--- config.mk ---
export PLATFORM = asap7
export DESIGN_NAME = priority_encoder_seq
export DESIGN_NICKNAME = d
export VERILOG_FILES = /design/src/rtl/priority_encoder_seq.sv
export SDC_FILE = /design/constraint.sdc
export NUM_CORES = 1
export LEC_CHECK = 0
export ABC_AREA = 1
export BUFFER_PORTS_ARGS = -buffer_cell BUFx2_ASAP7_75t_R
export CAP_MARGIN = 20
export CELL_PAD_IN_SITES_DETAIL_PLACEMENT = 0
export CELL_PAD_IN_SITES_GLOBAL_PLACEMENT = 1
export CORE_MARGIN = 1.2
export CORE_UTILIZATION = 25
export CORNER = BC
export CTS_CLUSTER_DIAMETER = 40
export DETAILED_ROUTE_END_ITERATION = 8
export GPL_ROUTABILITY_DRIVEN = 0
export PLACE_DENSITY_LB_ADDON = 0.1
export RECOVER_POWER = 50
export SLEW_MARGIN = 20
export SYNTH_ARGS = -nofsm -noshare
export SYNTH_HDL_FRONTEND = slang
export SYNTH_SLANG_ARGS = --single-unit
--- constraint.sdc ---
# times in ps, capacitances in fF
create_clock -name clk -period 470 [get_ports clk]
set_input_delay 94 -clock clk [delete_from_list [all_inputs] [get_ports clk]]
set_output_delay 94 -clock clk [all_outputs]
set_load 1 [all_outputs]
--- src/rtl/priority_encoder_seq.sv ---
// Sequential priority encoder: accepts a request vector and emits the index of
// each set bit, one beat per cycle, in LSB-first or MSB-first scan order.
module priority_encoder_seq #(
  parameter int unsigned WIDTH     = 8,
  parameter bit          MSB_FIRST = 1'b0,
  localparam int unsigned IDX_W    = (WIDTH > 1) ? $clog2(WIDTH) : 1
) (
  input  logic             clk,
  input  logic             rst_n,
  input  logic             in_valid,
  output logic             in_ready,
  input  logic [WIDTH-1:0] in_data,
  output logic             out_valid,
  input  logic             out_ready,
  output logic [IDX_W-1:0] out_index,
  output logic             out_last,
  output logic             out_multi,
  output logic             zero_pulse
);

  typedef enum logic [0:0] {
    IDLE = 1'b0,
    EMIT = 1'b1
  } state_t;

  state_t           state;
  state_t           state_next;
  logic [WIDTH-1:0] pending;
  logic [WIDTH-1:0] pend_after;
  logic [WIDTH-1:0] pend_next;
  logic [IDX_W-1:0] index_next;
  logic             last_next;
  logic             multi_next;
  logic             zero_next;
  logic             in_hs;
  logic             out_hs;

  // Position of the first set bit in scan order; zero when the vector is empty.
  function automatic logic [IDX_W-1:0] pick(input logic [WIDTH-1:0] v);
    logic [IDX_W-1:0] idx;
    idx = '0;
    if (MSB_FIRST) begin
      for (int i = 0; i < int'(WIDTH); i++) begin
        if (v[i]) idx = IDX_W'(i);
      end
    end else begin
      for (int i = int'(WIDTH) - 1; i >= 0; i--) begin
        if (v[i]) idx = IDX_W'(i);
      end
    end
    return idx;
  endfunction

  function automatic logic many(input logic [WIDTH-1:0] v);
    return (v & (v - WIDTH'(1))) != '0;
  endfunction

  // State and registered outputs
  always_ff @(posedge clk or negedge rst_n) begin
    if (!rst_n) begin
      state      <= IDLE;
      pending    <= '0;
      out_index  <= '0;
      out_last   <= 1'b0;
      out_multi  <= 1'b0;
      zero_pulse <= 1'b0;
    end else begin
      state      <= state_next;
      pending    <= pend_next;
      out_index  <= index_next;
      out_last   <= last_next;
      out_multi  <= multi_next;
      zero_pulse <= zero_next;
    end
  end

  // Next state follows whether any bits remain pending
  always_comb begin
    state_next = IDLE;
    if (pend_next != '0) state_next = EMIT;
  end

  // Handshakes and next values of the pending vector and beat outputs
  always_comb begin
    out_valid  = (state == EMIT);
    out_hs     = out_valid && out_ready;
    in_ready   = (state == IDLE) || (out_hs && out_last);
    in_hs      = in_valid && in_ready;
    pend_after = pending;
    if (out_hs) pend_after = pending & ~(WIDTH'(1) << out_index);
    pend_next  = pend_after;
    multi_next = out_multi;
    zero_next  = 1'b0;
    if (in_hs) begin
      pend_next  = in_data;
      multi_next = many(in_data);
      zero_next  = (in_data == '0);
    end
    if (pend_next == '0) multi_next = 1'b0;
    index_next = pick(pend_next);
    last_next  = (pend_next != '0) && !many(pend_next);
  end

endmodule

Word-level counts from Yosys, hierarchy flattened
Index checks and enable logic that the tools add are counted.
Widths: inputs -> output; s select.
Cells by class
  multiplexer cells: 14
  bitwise gates (word level): 5
  reduce and logical (&&, ||, !) cells: 12
  shift operators: 1
  $add $sub $neg: 2
Operators by type and width (number)
  $and 8x8->8: 3
  $mux 3: 8
  $reduce_bool 8->1: 3
  $logic_not 8->1: 2
  $mux 8: 2
  $sub 8x1->8 const B: 2
  $not 8->8: 1
  $shl 1x3->8 const A: 1
  $logic_and 1x1->1: 4
  $mux 1: 4
  $reduce_bool 2->1: 1
  $logic_not 1->1: 1
  $logic_or 1x1->1: 1
  $not 1->1: 1
Word-level totals
  word-level logic and storage cells: 40
  output and inout port bits: 8
  input bits: 12
  register bits after elaboration: 15

Longest topological paths before layout
Gate-level depths: netlist of the first run.
  depth after elaboration: 13
  gate-level depth with buffers: 10
  mapped depth without buffers: 10

Worst setup path after synthesis of the first run
OpenSTA, ideal clock, no wires.
  path type: input to register
  start: in in_valid
  end: reg out_last
  data required time: 455.0 ps
  arrival time: 225.8 ps
  path slack: 229.1 ps
  path buffers: 2
  stages: 10
  library setup time: 15.0 ps
  cell sequence: BUFx6f INVx1 BUFx6f OAI21x1 OAI21x1 INVx1 NAND2x1 NOR2x1 AOI21x1 NOR3x1
Between the ends
  word-level cells in the longest chain between the ends: 7
  elaborated cells on any way between the ends: 8
  those cells by class: add/sub: 1; mux: 1; bitwise: 1; reduce/logical: 5
Ends and longest elaborated chain
  from (decl): line 10  | input logic in_valid,
  $logic_and 1x1->1 *: line 88  | in_hs = in_valid && in_ready;
  $mux 8 *: line 94  | if (in_hs) begin
  via pend_next[1]: line 30  | logic [WIDTH-1:0] pend_next;
  $sub 8x1->8: line 55  | return (v & (v - WIDTH'(1))) != '0;
  $and 8x8->8: line 55
  $reduce_bool 8->1: line 55
  $logic_not 1->1: line 101  | last_next = (pend_next != '0) && !many(pend_next);
  $logic_and 1x1->1 *: line 101
  via last_next: line 32  | logic last_next;
  to (signal assigned): line 71  | out_last <= last_next;
  to (decl): line 16  | output logic out_last,
The timed path passes the listed nets; every way through them passes the cells marked *.
A chain may end at the register's enable or synchronous reset.

Final worst setup path of the first run
Ends and elaborated chain as after synthesis.

==> results.sh, run 1 <==
export IMPL_r2r_end="out_multi$_DFFE_PN0P_"
export IMPL_holdCritStartpoint="pending[1]$_DFF_PN0_"
export IMPL_post_route_min_period_ps=286
export IMPL_vias=1399
export IMPL_multi_input_area_um2=12.0
export IMPL_fin_setup_tns_ps=0
export IMPL_cp_arrival_ps=315
export IMPL_rows=32
export IMPL_ys_warn_count=1
export IMPL_crit_path_end_kind="flip-flop"
export IMPL_p_sw_share_pct=52.5
export IMPL_slowest_stage="INVx1"
export IMPL_numCtsBuffers=3
export IMPL_grt_use_total_pct=4.42
export IMPL_rsz0062_at_grt="no"
export IMPL_intPower_w=0.000169
export IMPL_ant_nets=0
export IMPL_synth_yosys_seq_area_share_pct=28.5
export IMPL_final_common_cell="INVx1"
export IMPL_clock_sinks=15
export IMPL_fin_crit_sh_pct=60.9
export IMPL_maxCapViolations=0
export IMPL_stdcell_count=261
export IMPL_dpl_hpwl_um=365
export IMPL_min_path_cells=3
export IMPL_placedCellCount=256
export IMPL_cts_clk_slew_worst_paths_ps=22
export IMPL_syn_instance_count=163
export IMPL_cts_root_buf="BUFx2"
export IMPL_p_clk_share_pct=8.1
export IMPL_drtPass1Iterations=2
export IMPL_fp_dieH_um=11.3
export IMPL_layout_drive_gt1_share_pct=22.3
export IMPL_htree_levels=1
export IMPL_postCtsSetupBuffers=0
export IMPL_skew_ps=1.99
export IMPL_cp_num_buf_inv=2
export IMPL_drc_errors=0
export IMPL_slew_viol_final=0
export IMPL_crit_required_ps=499
export IMPL_portBuffers=19
export IMPL_cp_max_fo=12
export IMPL_hold_end="pending[1]$_DFF_PN0_"
export IMPL_regArea_um2=5.69
export IMPL_cts_buffer_depth=2
export IMPL_hold_violations=0
export IMPL_power_frac_seq_pct=25.1
export IMPL_combPwrFrac_pct=66.8
export IMPL_io_pins=20
export IMPL_p_sw_w=0.000186
export IMPL_hold_buffers=0
export IMPL_crit_family="simple AND/OR/NAND/NOR gates"
export IMPL_tritoncts="done"
export IMPL_start_util_pct=26.1
export IMPL_path_class="in -> reg"
export IMPL_via_per_inst=5.36
export IMPL_p_per_area_nw_per_um2=14900
export IMPL_ctsResizeCount=0
export IMPL_design_core_area_um2=76.5
export IMPL_final_cell_mix="INVx1, BUFx2, NAND2x1, NOR2x1, OAI21x1"
export IMPL_fmax_ghz=3.49
export IMPL_status="complete, no violations"
export IMPL_diodes=0
export IMPL_ir_drop_mv=1.87
export IMPL_r2r_cells=9
export IMPL_r2r_start="out_valid$_DFF_PN0_"
export IMPL_start_kind="input pin"
export IMPL_ys_seq_elements=15
export IMPL_ys_types=21
export IMPL_clk_latency_ps=33
export IMPL_dpl_cell_area_um2=23.3
export IMPL_grt_pass1_vias=1392
export IMPL_grt_max_degree=16
export IMPL_grt_pass1_wl_um=691
export IMPL_finalInstanceArea_um2=23.8
export IMPL_slew_headroom_pct=66.1
export IMPL_die_area_um2=129
export IMPL_drt_iter0_drc=21
export IMPL_setup_violations_final=0
export IMPL_routed_wl_um=429
export IMPL_hp_class="reg -> reg"
export IMPL_worstMarginPinSlew_ps=108
export IMPL_nNetsFinal=210
export IMPL_r2r_slack_ps=233
export IMPL_overflow=0
export IMPL_max_stage_delay_ps=57
export IMPL_cp_startpoint="in_valid"
export IMPL_synth_avg_cell_area_um2=0.123
export IMPL_syn_area_um2=20.0
export IMPL_die_w_um=11.3
export IMPL_path_cells="BUFx2 > INVx1 > NOR2x1 > NAND2x1 > OAI21x1 > NOR2x1 > NAND2x2 > OAI21x1 > NOR3x1"
export IMPL_avgRoutedWirePerCell_um=1.64
export IMPL_fillers=406
export IMPL_area_growth_pct=19.0
export IMPL_power_leakage_nw=11.3
==> power by group through the flow <==
stage / clock network [W] / registers (W) / logic, W
6_report: 0.0000287 / 0.0000891 / 0.000237
2_1_floorplan: 0 / 0.0000891 / 0.000206
4_1_cts: 0.0000296 / 0.0000895 / 0.000236
3_5_place_dp: 0 / 0.0000910 / 0.000236
3_3_place_gp: 0 / 0.0000912 / 0.000236
5_1_grt: 0.0000307 / 0.0000910 / 0.000252
==> per-stage QoR <==
| stage | total power [W] | setup slack (ps) | util, % | hold slack [ps] |
|---|---|---|---|---|
| after detailed placement | 0.000327 | 149 | 30.4 | 52.1 |
| after global placement | 0.000327 | 151 | 30.4 | 52.9 |
| final | 0.000355 | 184 | 31.1 | 52.5 |
| after global routing | 0.000374 | 175 | 31.1 | 55.4 |
| after CTS | 0.000355 | 185 | 30.8 | 52.7 |
| after floorplan | 0.000295 | 229 | - | 47.0 |
==> worst min-delay path: cells and delay by family, from the launching register on <==
kind | cells | cell delay [ps]
compound gates | 2 | 18
flops | 1 | 40
buf+inv | 1 | 7
==> synth_stat cells <==
library cell / n / area [um2]
BUFx6f: 4 / 0.583
OAI21x1: 17 / 1.98
DFFASRHQNx1: 15 / 5.69
NOR2x1: 19 / 1.66
AND5x1: 1 / 0.117
AND2x2: 7 / 0.612
OAI22x1: 1 / 0.146
MAJx2: 1 / 0.131
NOR2x2: 3 / 0.437
NAND2x1: 22 / 1.92
INVx5: 1 / 0.102
OA21x2: 1 / 0.102
INVx1: 31 / 1.36
NOR3x1: 9 / 1.44
NAND3x1: 5 / 0.802
AOI21x1: 16 / 1.87
AO21x1: 1 / 0.0875
TIEHIx1: 1 / 0.0437
NAND2x2: 4 / 0.583
AO22x1: 1 / 0.131
INVx2: 3 / 0.175
==> flip-flops by register name, summed over array words and instances (netlist names) <==
| name | count |
|---|---|
| out_multi | 1 |
| pending | 8 |
| out_last | 1 |
| out_valid | 1 |
| zero_pulse | 1 |
| out_index | 3 |
==> cells by family (layout without fill, tap and decap cells) <==
family          Yosys count  in the layout  share of synthesized area (%)
flops                    15             15                           28.5
simple gates             70             70                           38.0
fa+ha+maj                 1              1                          0.657
buf+inv                  39             59                           11.1
other cells               1             15                          0.219
compound gates           37             37                           21.6
==> metal layers <==
layer  GRT usage [%]  vias to the layer above  wire length (um)
M1                 -                      558                 -
M2              9.38                      778               169
M3              9.30                       46               219
M4             0.766                       17                18
M5              1.95                        0                20
M6                 0                        0                 0
M7                 0                        -                 0
==> final cells by class <==
class / instances / share of cell area (%)
Clock buffer: 4 / 1.23
Timing Repair Buffer: 20 / 6.81
Sequential cell: 15 / 23.9
Multi-Input combinational cell: 108 / 50.6
Tie cell: 15 / 2.76
Tap cell: 64 / 7.85
Inverter: 35 / 6.87
==> worst max path at each step <==
stage | cells past startpoint | end
floorplan | 10 | out_last$_DFF_PN0_
global placement | 9 | out_last$_DFF_PN0_
detailed placement | 9 | out_last$_DFF_PN0_
CTS | 9 | out_last$_DFF_PN0_
global route | 9 | out_last$_DFF_PN0_
finish | 9 | out_last$_DFF_PN0_
Power figures use the tool's default switching activity.
==> inputs of run 2 (changes only) <==
==> constraint.sdc (replaced) <==
# times in ps, capacitances in fF
create_clock -name clk -period 285 [get_ports clk]
set_input_delay 57 -clock clk [delete_from_list [all_inputs] [get_ports clk]]
set_output_delay 57 -clock clk [all_outputs]
set_load 1 [all_outputs]
==> run 2 against run 1 <==
  * Clock power increased by 64%
  * Via count is essentially flat
  * Sequential share of layout area is 0.074 points higher
  * Clock skew increased by 0.41 ps
  * Total power grew 64%
  * Sequential power increased by 66%
  * First-iteration DRC count increased by 9.5%
  * Utilization is 0.095 points lower
  * Largest power group unchanged
==> results.sh, run 2 (synthesis results as in run 1) <==
export IMPL_clk_latency_ps=33
export IMPL_grt_pass1_vias=1426
export IMPL_stdcell_count=262
export IMPL_numCtsBuffers=3
export IMPL_fmax_ghz=4.20
export IMPL_die_area_um2=129
export IMPL_setup_violations_final=0
export IMPL_drc_errors=0
export IMPL_slew_headroom_pct=75.0
export IMPL_routed_wl_um=445
export IMPL_dpl_hpwl_um=370
export IMPL_ir_drop_mv=3.31
export IMPL_io_pins=20
export IMPL_postCtsSetupBuffers=0
export IMPL_cts_buffer_depth=2
export IMPL_status="complete, no violations"
export IMPL_regArea_um2=5.69
export IMPL_cp_arrival_ps=259
export IMPL_portBuffers=19
export IMPL_die_w_um=11.3
export IMPL_hold_buffers=0
export IMPL_fin_setup_tns_ps=0
export IMPL_dr_wl_m3_um=220
export IMPL_fp_dieH_um=11.3
export IMPL_hold_violations=0
export IMPL_nNetsFinal=211
export IMPL_drt_iter0_drc=23
export IMPL_overflow=0
export IMPL_fin_crit_sh_pct=83.6
export IMPL_power_leakage_nw=11.0
export IMPL_area_growth_pct=18.7
export IMPL_layout_drive_gt1_share_pct=22.7
export IMPL_wl_m4_um=16
export IMPL_finalPower_w=0.000581
export IMPL_ctsResizeCount=0
export IMPL_rsz0062_at_grt="no"
export IMPL_hold_ws_ps=27.0
export IMPL_cp_max_fo=8
export IMPL_final_common_cell="INVx1"
export IMPL_grt_pass1_wl_um=696
export IMPL_clock_sinks=15
export IMPL_final_cell_mix="INVx1, BUFx2, NAND2x1, NOR2x1, OAI21x1"
export IMPL_rows=32
export IMPL_slowest_stage="DFFASRHQNx1"
export IMPL_cts_root_buf="BUFx2"
export IMPL_multi_input_area_um2=12.0
export IMPL_grt_max_degree=16
export IMPL_diodes=0
export IMPL_max_stage_delay_ps=63
export IMPL_vias=1398
export IMPL_r2r_start="out_valid$_DFF_PN0_"
export IMPL_path_class="reg -> reg"
export IMPL_worstMarginPinSlew_ps=80.1
export IMPL_path_cells="INVx5 > OAI21x1 > NAND2x2 > NAND2x2 > OAI21x1 > NOR2x2 > NAND2x2 > OAI21x1 > NOR3x1"
export IMPL_maxCapViolations=0
export IMPL_drtPass1Iterations=2
export IMPL_largest_reg_flops=8
export IMPL_reg_top3="pending (8), out_index (3)"
export IMPL_hp_class="in -> async"
export IMPL_cp_startpoint="out_valid$_DFF_PN0_"
export IMPL_tritoncts="done"
export IMPL_p_per_area_nw_per_um2=24500
export IMPL_crit_required_ps=306
export IMPL_top_register="pending"
export IMPL_slew_viol_final=0
export IMPL_via_per_inst=5.34
export IMPL_post_route_min_period_ps=238
export IMPL_crit_path_end_kind="flip-flop"
export IMPL_cts_clk_slew_worst_paths_ps=22
export IMPL_r2r_slack_ps=47
export IMPL_ant_nets=0
export IMPL_grt_use_total_pct=4.51
export IMPL_wl_m2_um=185
export IMPL_start_kind="flip-flop"
export IMPL_design_core_area_um2=76.5
export IMPL_skew_ps=2.40
export IMPL_htree_levels=1
export IMPL_avgRoutedWirePerCell_um=1.70
export IMPL_placedCellCount=258
export IMPL_fillers=403
export IMPL_start_util_pct=26.1
run 2: cell type report:
class	count	area share, %
Multi-Input combinational cell	108	50.7
Tap cell	64	7.87
Timing Repair Buffer	21	6.52
Clock buffer	4	1.23
Sequential cell	15	24.0
Tie cell	15	2.77
Inverter	35	6.89
run 2: metal layers:
metal,vias to the layer above,GRT usage [%],part of all wire [%]
M1,560,-,-
M2,784,9.80,42
M3,37,9.25,49
M4,17,0.766,3.6
M5,0,2.05,4.9
M6,0,0,0
M7,-,0,0
run 2: power breakdown:
part           leakage [nW]  internal (W)  switching (W)  total [W]
clock                 0.174     0.0000188      0.0000284  0.0000472
sequential             1.69      0.000118      0.0000297   0.000148
combinational          9.14      0.000136       0.000251   0.000386
total                  11.0      0.000272       0.000309   0.000581
run 2: worst max-delay path, delay by kind of cell (launching register included):
| family | cells | cell delay (ps) |
|---|---|---|
| AOI/OAI and AO/OA | 3 | 59 |
| buffers and inverters | 1 | 12 |
| DFF | 1 | 63 |
| and+or+nand+nor | 5 | 86 |
run 2: final timing paths:
path	to	cells after the start
min reg2reg	out_multi$_DFFE_PN0P_	3
max in group asynchronous	pending[6]$_DFF_PN0_	1
min in group clk	pending[6]$_DFF_PN0_	3
min	pending[1]$_DFF_PN0_	1
max	out_last$_DFF_PN0_	9
max reg2reg	out_last$_DFF_PN0_	9
run 2: per-stage QoR:
| step | area [um2] | worst slack [ps] | util [%] |
|---|---|---|---|
| 6_report | 23.7 | 46.7 | 31.0 |
| 5_1_grt | 23.7 | 36.3 | 31.0 |
| 4_1_cts | 23.7 | 44.9 | 31.0 |
| 3_5_place_dp | 23.4 | 34.5 | 30.6 |
| 3_3_place_gp | 23.4 | 37.6 | 30.6 |
| 2_1_floorplan | 20.6 | 79.9 | - |
==> inputs of run 3 (changes only) <==
==> constraint.sdc (replaced) <==
# times in ps, capacitances in fF
create_clock -name clk -period 210 [get_ports clk]
set_input_delay 42 -clock clk [delete_from_list [all_inputs] [get_ports clk]]
set_output_delay 42 -clock clk [all_outputs]
set_load 1 [all_outputs]
==> run 3 against run 2 <==
  * Sequential share of layout area decreased by 1.9 points
  * Utilization increased by 2.7 points
  * Clock-buffer cell count unchanged
  * Total power increased by 51%
  * Clock power increased by 35%
  * Final area increased by 8.7%
  * Via count increased by 5.0%
  * Critical path type unchanged
  * Largest cell class unchanged
  * Largest power group unchanged
==> results.sh, run 3 (synthesis results as in run 1) <==
export IMPL_start_kind="flip-flop"
export IMPL_area_growth_pct=29.0
export IMPL_clock_sinks=15
export IMPL_finalPower_w=0.000875
export IMPL_crit_family="simple AND/OR/NAND/NOR gates"
export IMPL_nNetsFinal=231
export IMPL_ir_drop_mv=5.03
export IMPL_largest_reg_flops=8
export IMPL_design_core_area_um2=76.5
export IMPL_clk_latency_ps=33
export IMPL_drtPass1Iterations=3
export IMPL_setup_ws_ps=7.00
export IMPL_r2r_start="out_valid$_DFF_PN0_"
export IMPL_die_w_um=11.3
export IMPL_htree_levels=1
export IMPL_start_util_pct=26.1
export IMPL_placedCellCount=269
export IMPL_numCtsBuffers=3
export IMPL_cts_buffer_depth=2
export IMPL_slew_headroom_pct=81.8
export IMPL_hp_class="in -> async"
export IMPL_dpl_cell_area_um2=24.6
export IMPL_fp_dieH_um=11.3
export IMPL_grt_pass1_vias=1439
export IMPL_status="complete, no violations"
export IMPL_p_per_area_nw_per_um2=34000
export IMPL_rows=32
export IMPL_grt_use_total_pct=4.67
export IMPL_final_common_cell="INVx1"
export IMPL_final_cell_mix="INVx1, BUFx2, NAND2x1, NOR2x1, BUFx3"
export IMPL_setup_violations_final=0
export IMPL_fmax_ghz=4.93
export IMPL_via_per_inst=5.21
export IMPL_portBuffers=19
export IMPL_finalInstanceArea_um2=25.8
export IMPL_routed_wl_um=456
export IMPL_avgRoutedWirePerCell_um=1.62
export IMPL_worstMarginPinSlew_ps=58.3
export IMPL_stdcell_count=282
export IMPL_path_class="reg -> reg"
export IMPL_skew_ps=2.20
export IMPL_power_leakage_nw=13.1
export IMPL_maxCapViolations=0
export IMPL_ant_nets=0
export IMPL_fin_crit_sh_pct=96.7
export IMPL_slew_viol_final=0
export IMPL_slowest_stage="DFFASRHQNx1"
export IMPL_diodes=0
export IMPL_overflow=0
export IMPL_hold_violations=0
export IMPL_dpl_hpwl_um=382
export IMPL_reg_top3="pending (8), out_index (3)"
export IMPL_top_register="pending"
export IMPL_die_area_um2=129
export IMPL_rsz0062_at_grt="yes"
export IMPL_place_ws_ps=-3.50
export IMPL_tritoncts="done"
export IMPL_drc_errors=0
export IMPL_cp_num_buf_inv=3
export IMPL_drt_iter0_drc=25
export IMPL_io_pins=20
export IMPL_r2r_slack_ps=7
export IMPL_max_stage_delay_ps=45
export IMPL_cp_max_fo=4
export IMPL_r2r_end="out_last$_DFF_PN0_"
export IMPL_grt_pass1_wl_um=731
export IMPL_vias=1468
export IMPL_layout_drive_gt1_share_pct=30.3
export IMPL_cts_clk_slew_worst_paths_ps=21
export IMPL_crit_path_end_kind="flip-flop"
export IMPL_post_route_min_period_ps=203
export IMPL_cp_arrival_ps=225
export IMPL_r2r_cells=11
export IMPL_hold_buffers=0
export IMPL_cts_root_buf="BUFx2"
export IMPL_grt_max_degree=16
export IMPL_crit_required_ps=232
export IMPL_path_cells="BUFx6f > INVx5 > OAI21x1 > BUFx3 > NAND3x1 > OAI21x1 > NOR2x2 > NAND2x2 > NAND2x1 > NAND2x1 > NOR3x1"
## run 3: layout make-up
cell class | instances | area, um2
Timing Repair Buffer | 41 | 3.54
Fill cell | 396 | 50.8
Tie cell | 15 | 0.656
Sequential cell | 15 | 5.69
Multi-Input combinational cell | 108 | 12.1
Inverter | 35 | 1.63
Tap cell | 64 | 1.87
Clock buffer | 4 | 0.292
## run 3: per-stage QoR
stage / utilization (%) / TNS [ps] / hold WS, ps
4_1_cts: 32.7 / 0 / 11.0
5_1_grt: 33.7 / -1.71 / 10.7
6_report: 33.7 / 0 / 12.8
3_3_place_gp: 32.1 / -2.76 / 49.3
2_1_floorplan: - / 0 / 25.1
3_5_place_dp: 32.1 / -5.62 / 48.6
## run 3: worst max-delay path by stage
stage                                    from                     to  slack, ps  depth (start not counted)
after detailed placement            out_ready  out_multi$_DFFE_PN0P_         -3                         10
after floorplan           out_valid$_DFF_PN0_  out_multi$_DFFE_PN0P_          5                         10
final                     out_valid$_DFF_PN0_     out_last$_DFF_PN0_          7                         11
after CTS                 out_valid$_DFF_PN0_  out_multi$_DFFE_PN0P_          2                         10
after global routing      out_valid$_DFF_PN0_     out_last$_DFF_PN0_         -2                         11
after global placement              out_ready  out_multi$_DFFE_PN0P_         -2                          9
## run 3: worst register-to-register path: stages (launching register included)
cell	delay (ps)
DFFASRHQNx1	45
BUFx6f	18
INVx5	7
OAI21x1	14
BUFx3	22
NAND3x1	15
OAI21x1	18
NOR2x2	14
NAND2x2	12
NAND2x1	12
NAND2x1	9
NOR3x1	8
## run 3: per-layer routing
| metal | up-vias | wire length, um | track usage, % |
|---|---|---|---|
| M1 | 600 | - | - |
| M2 | 802 | 191 | 10.7 |
| M3 | 49 | 224 | 9.37 |
| M4 | 17 | 21 | 0.702 |
| M5 | 0 | 19 | 1.82 |
| M6 | 0 | 0 | 0 |
| M7 | - | 0 | 0 |
## run 3: report_power, final
group	leakage (nW)	switching (W)	internal, W	total (W)
combinational	11.3	0.000363	0.000251	0.000614
sequential	1.69	0.0000374	0.000160	0.000198
clock	0.174	0.0000383	0.0000255	0.0000637
## run 3: what timing repair did
| item | in CTS | in global routing |
|---|---|---|
| pin swaps | 0 | 4 |
| gates resized for setup | 0 | 1 |
| setup buffers | 1 | 8 |
| setup endpoints to repair | 2 | 3 |
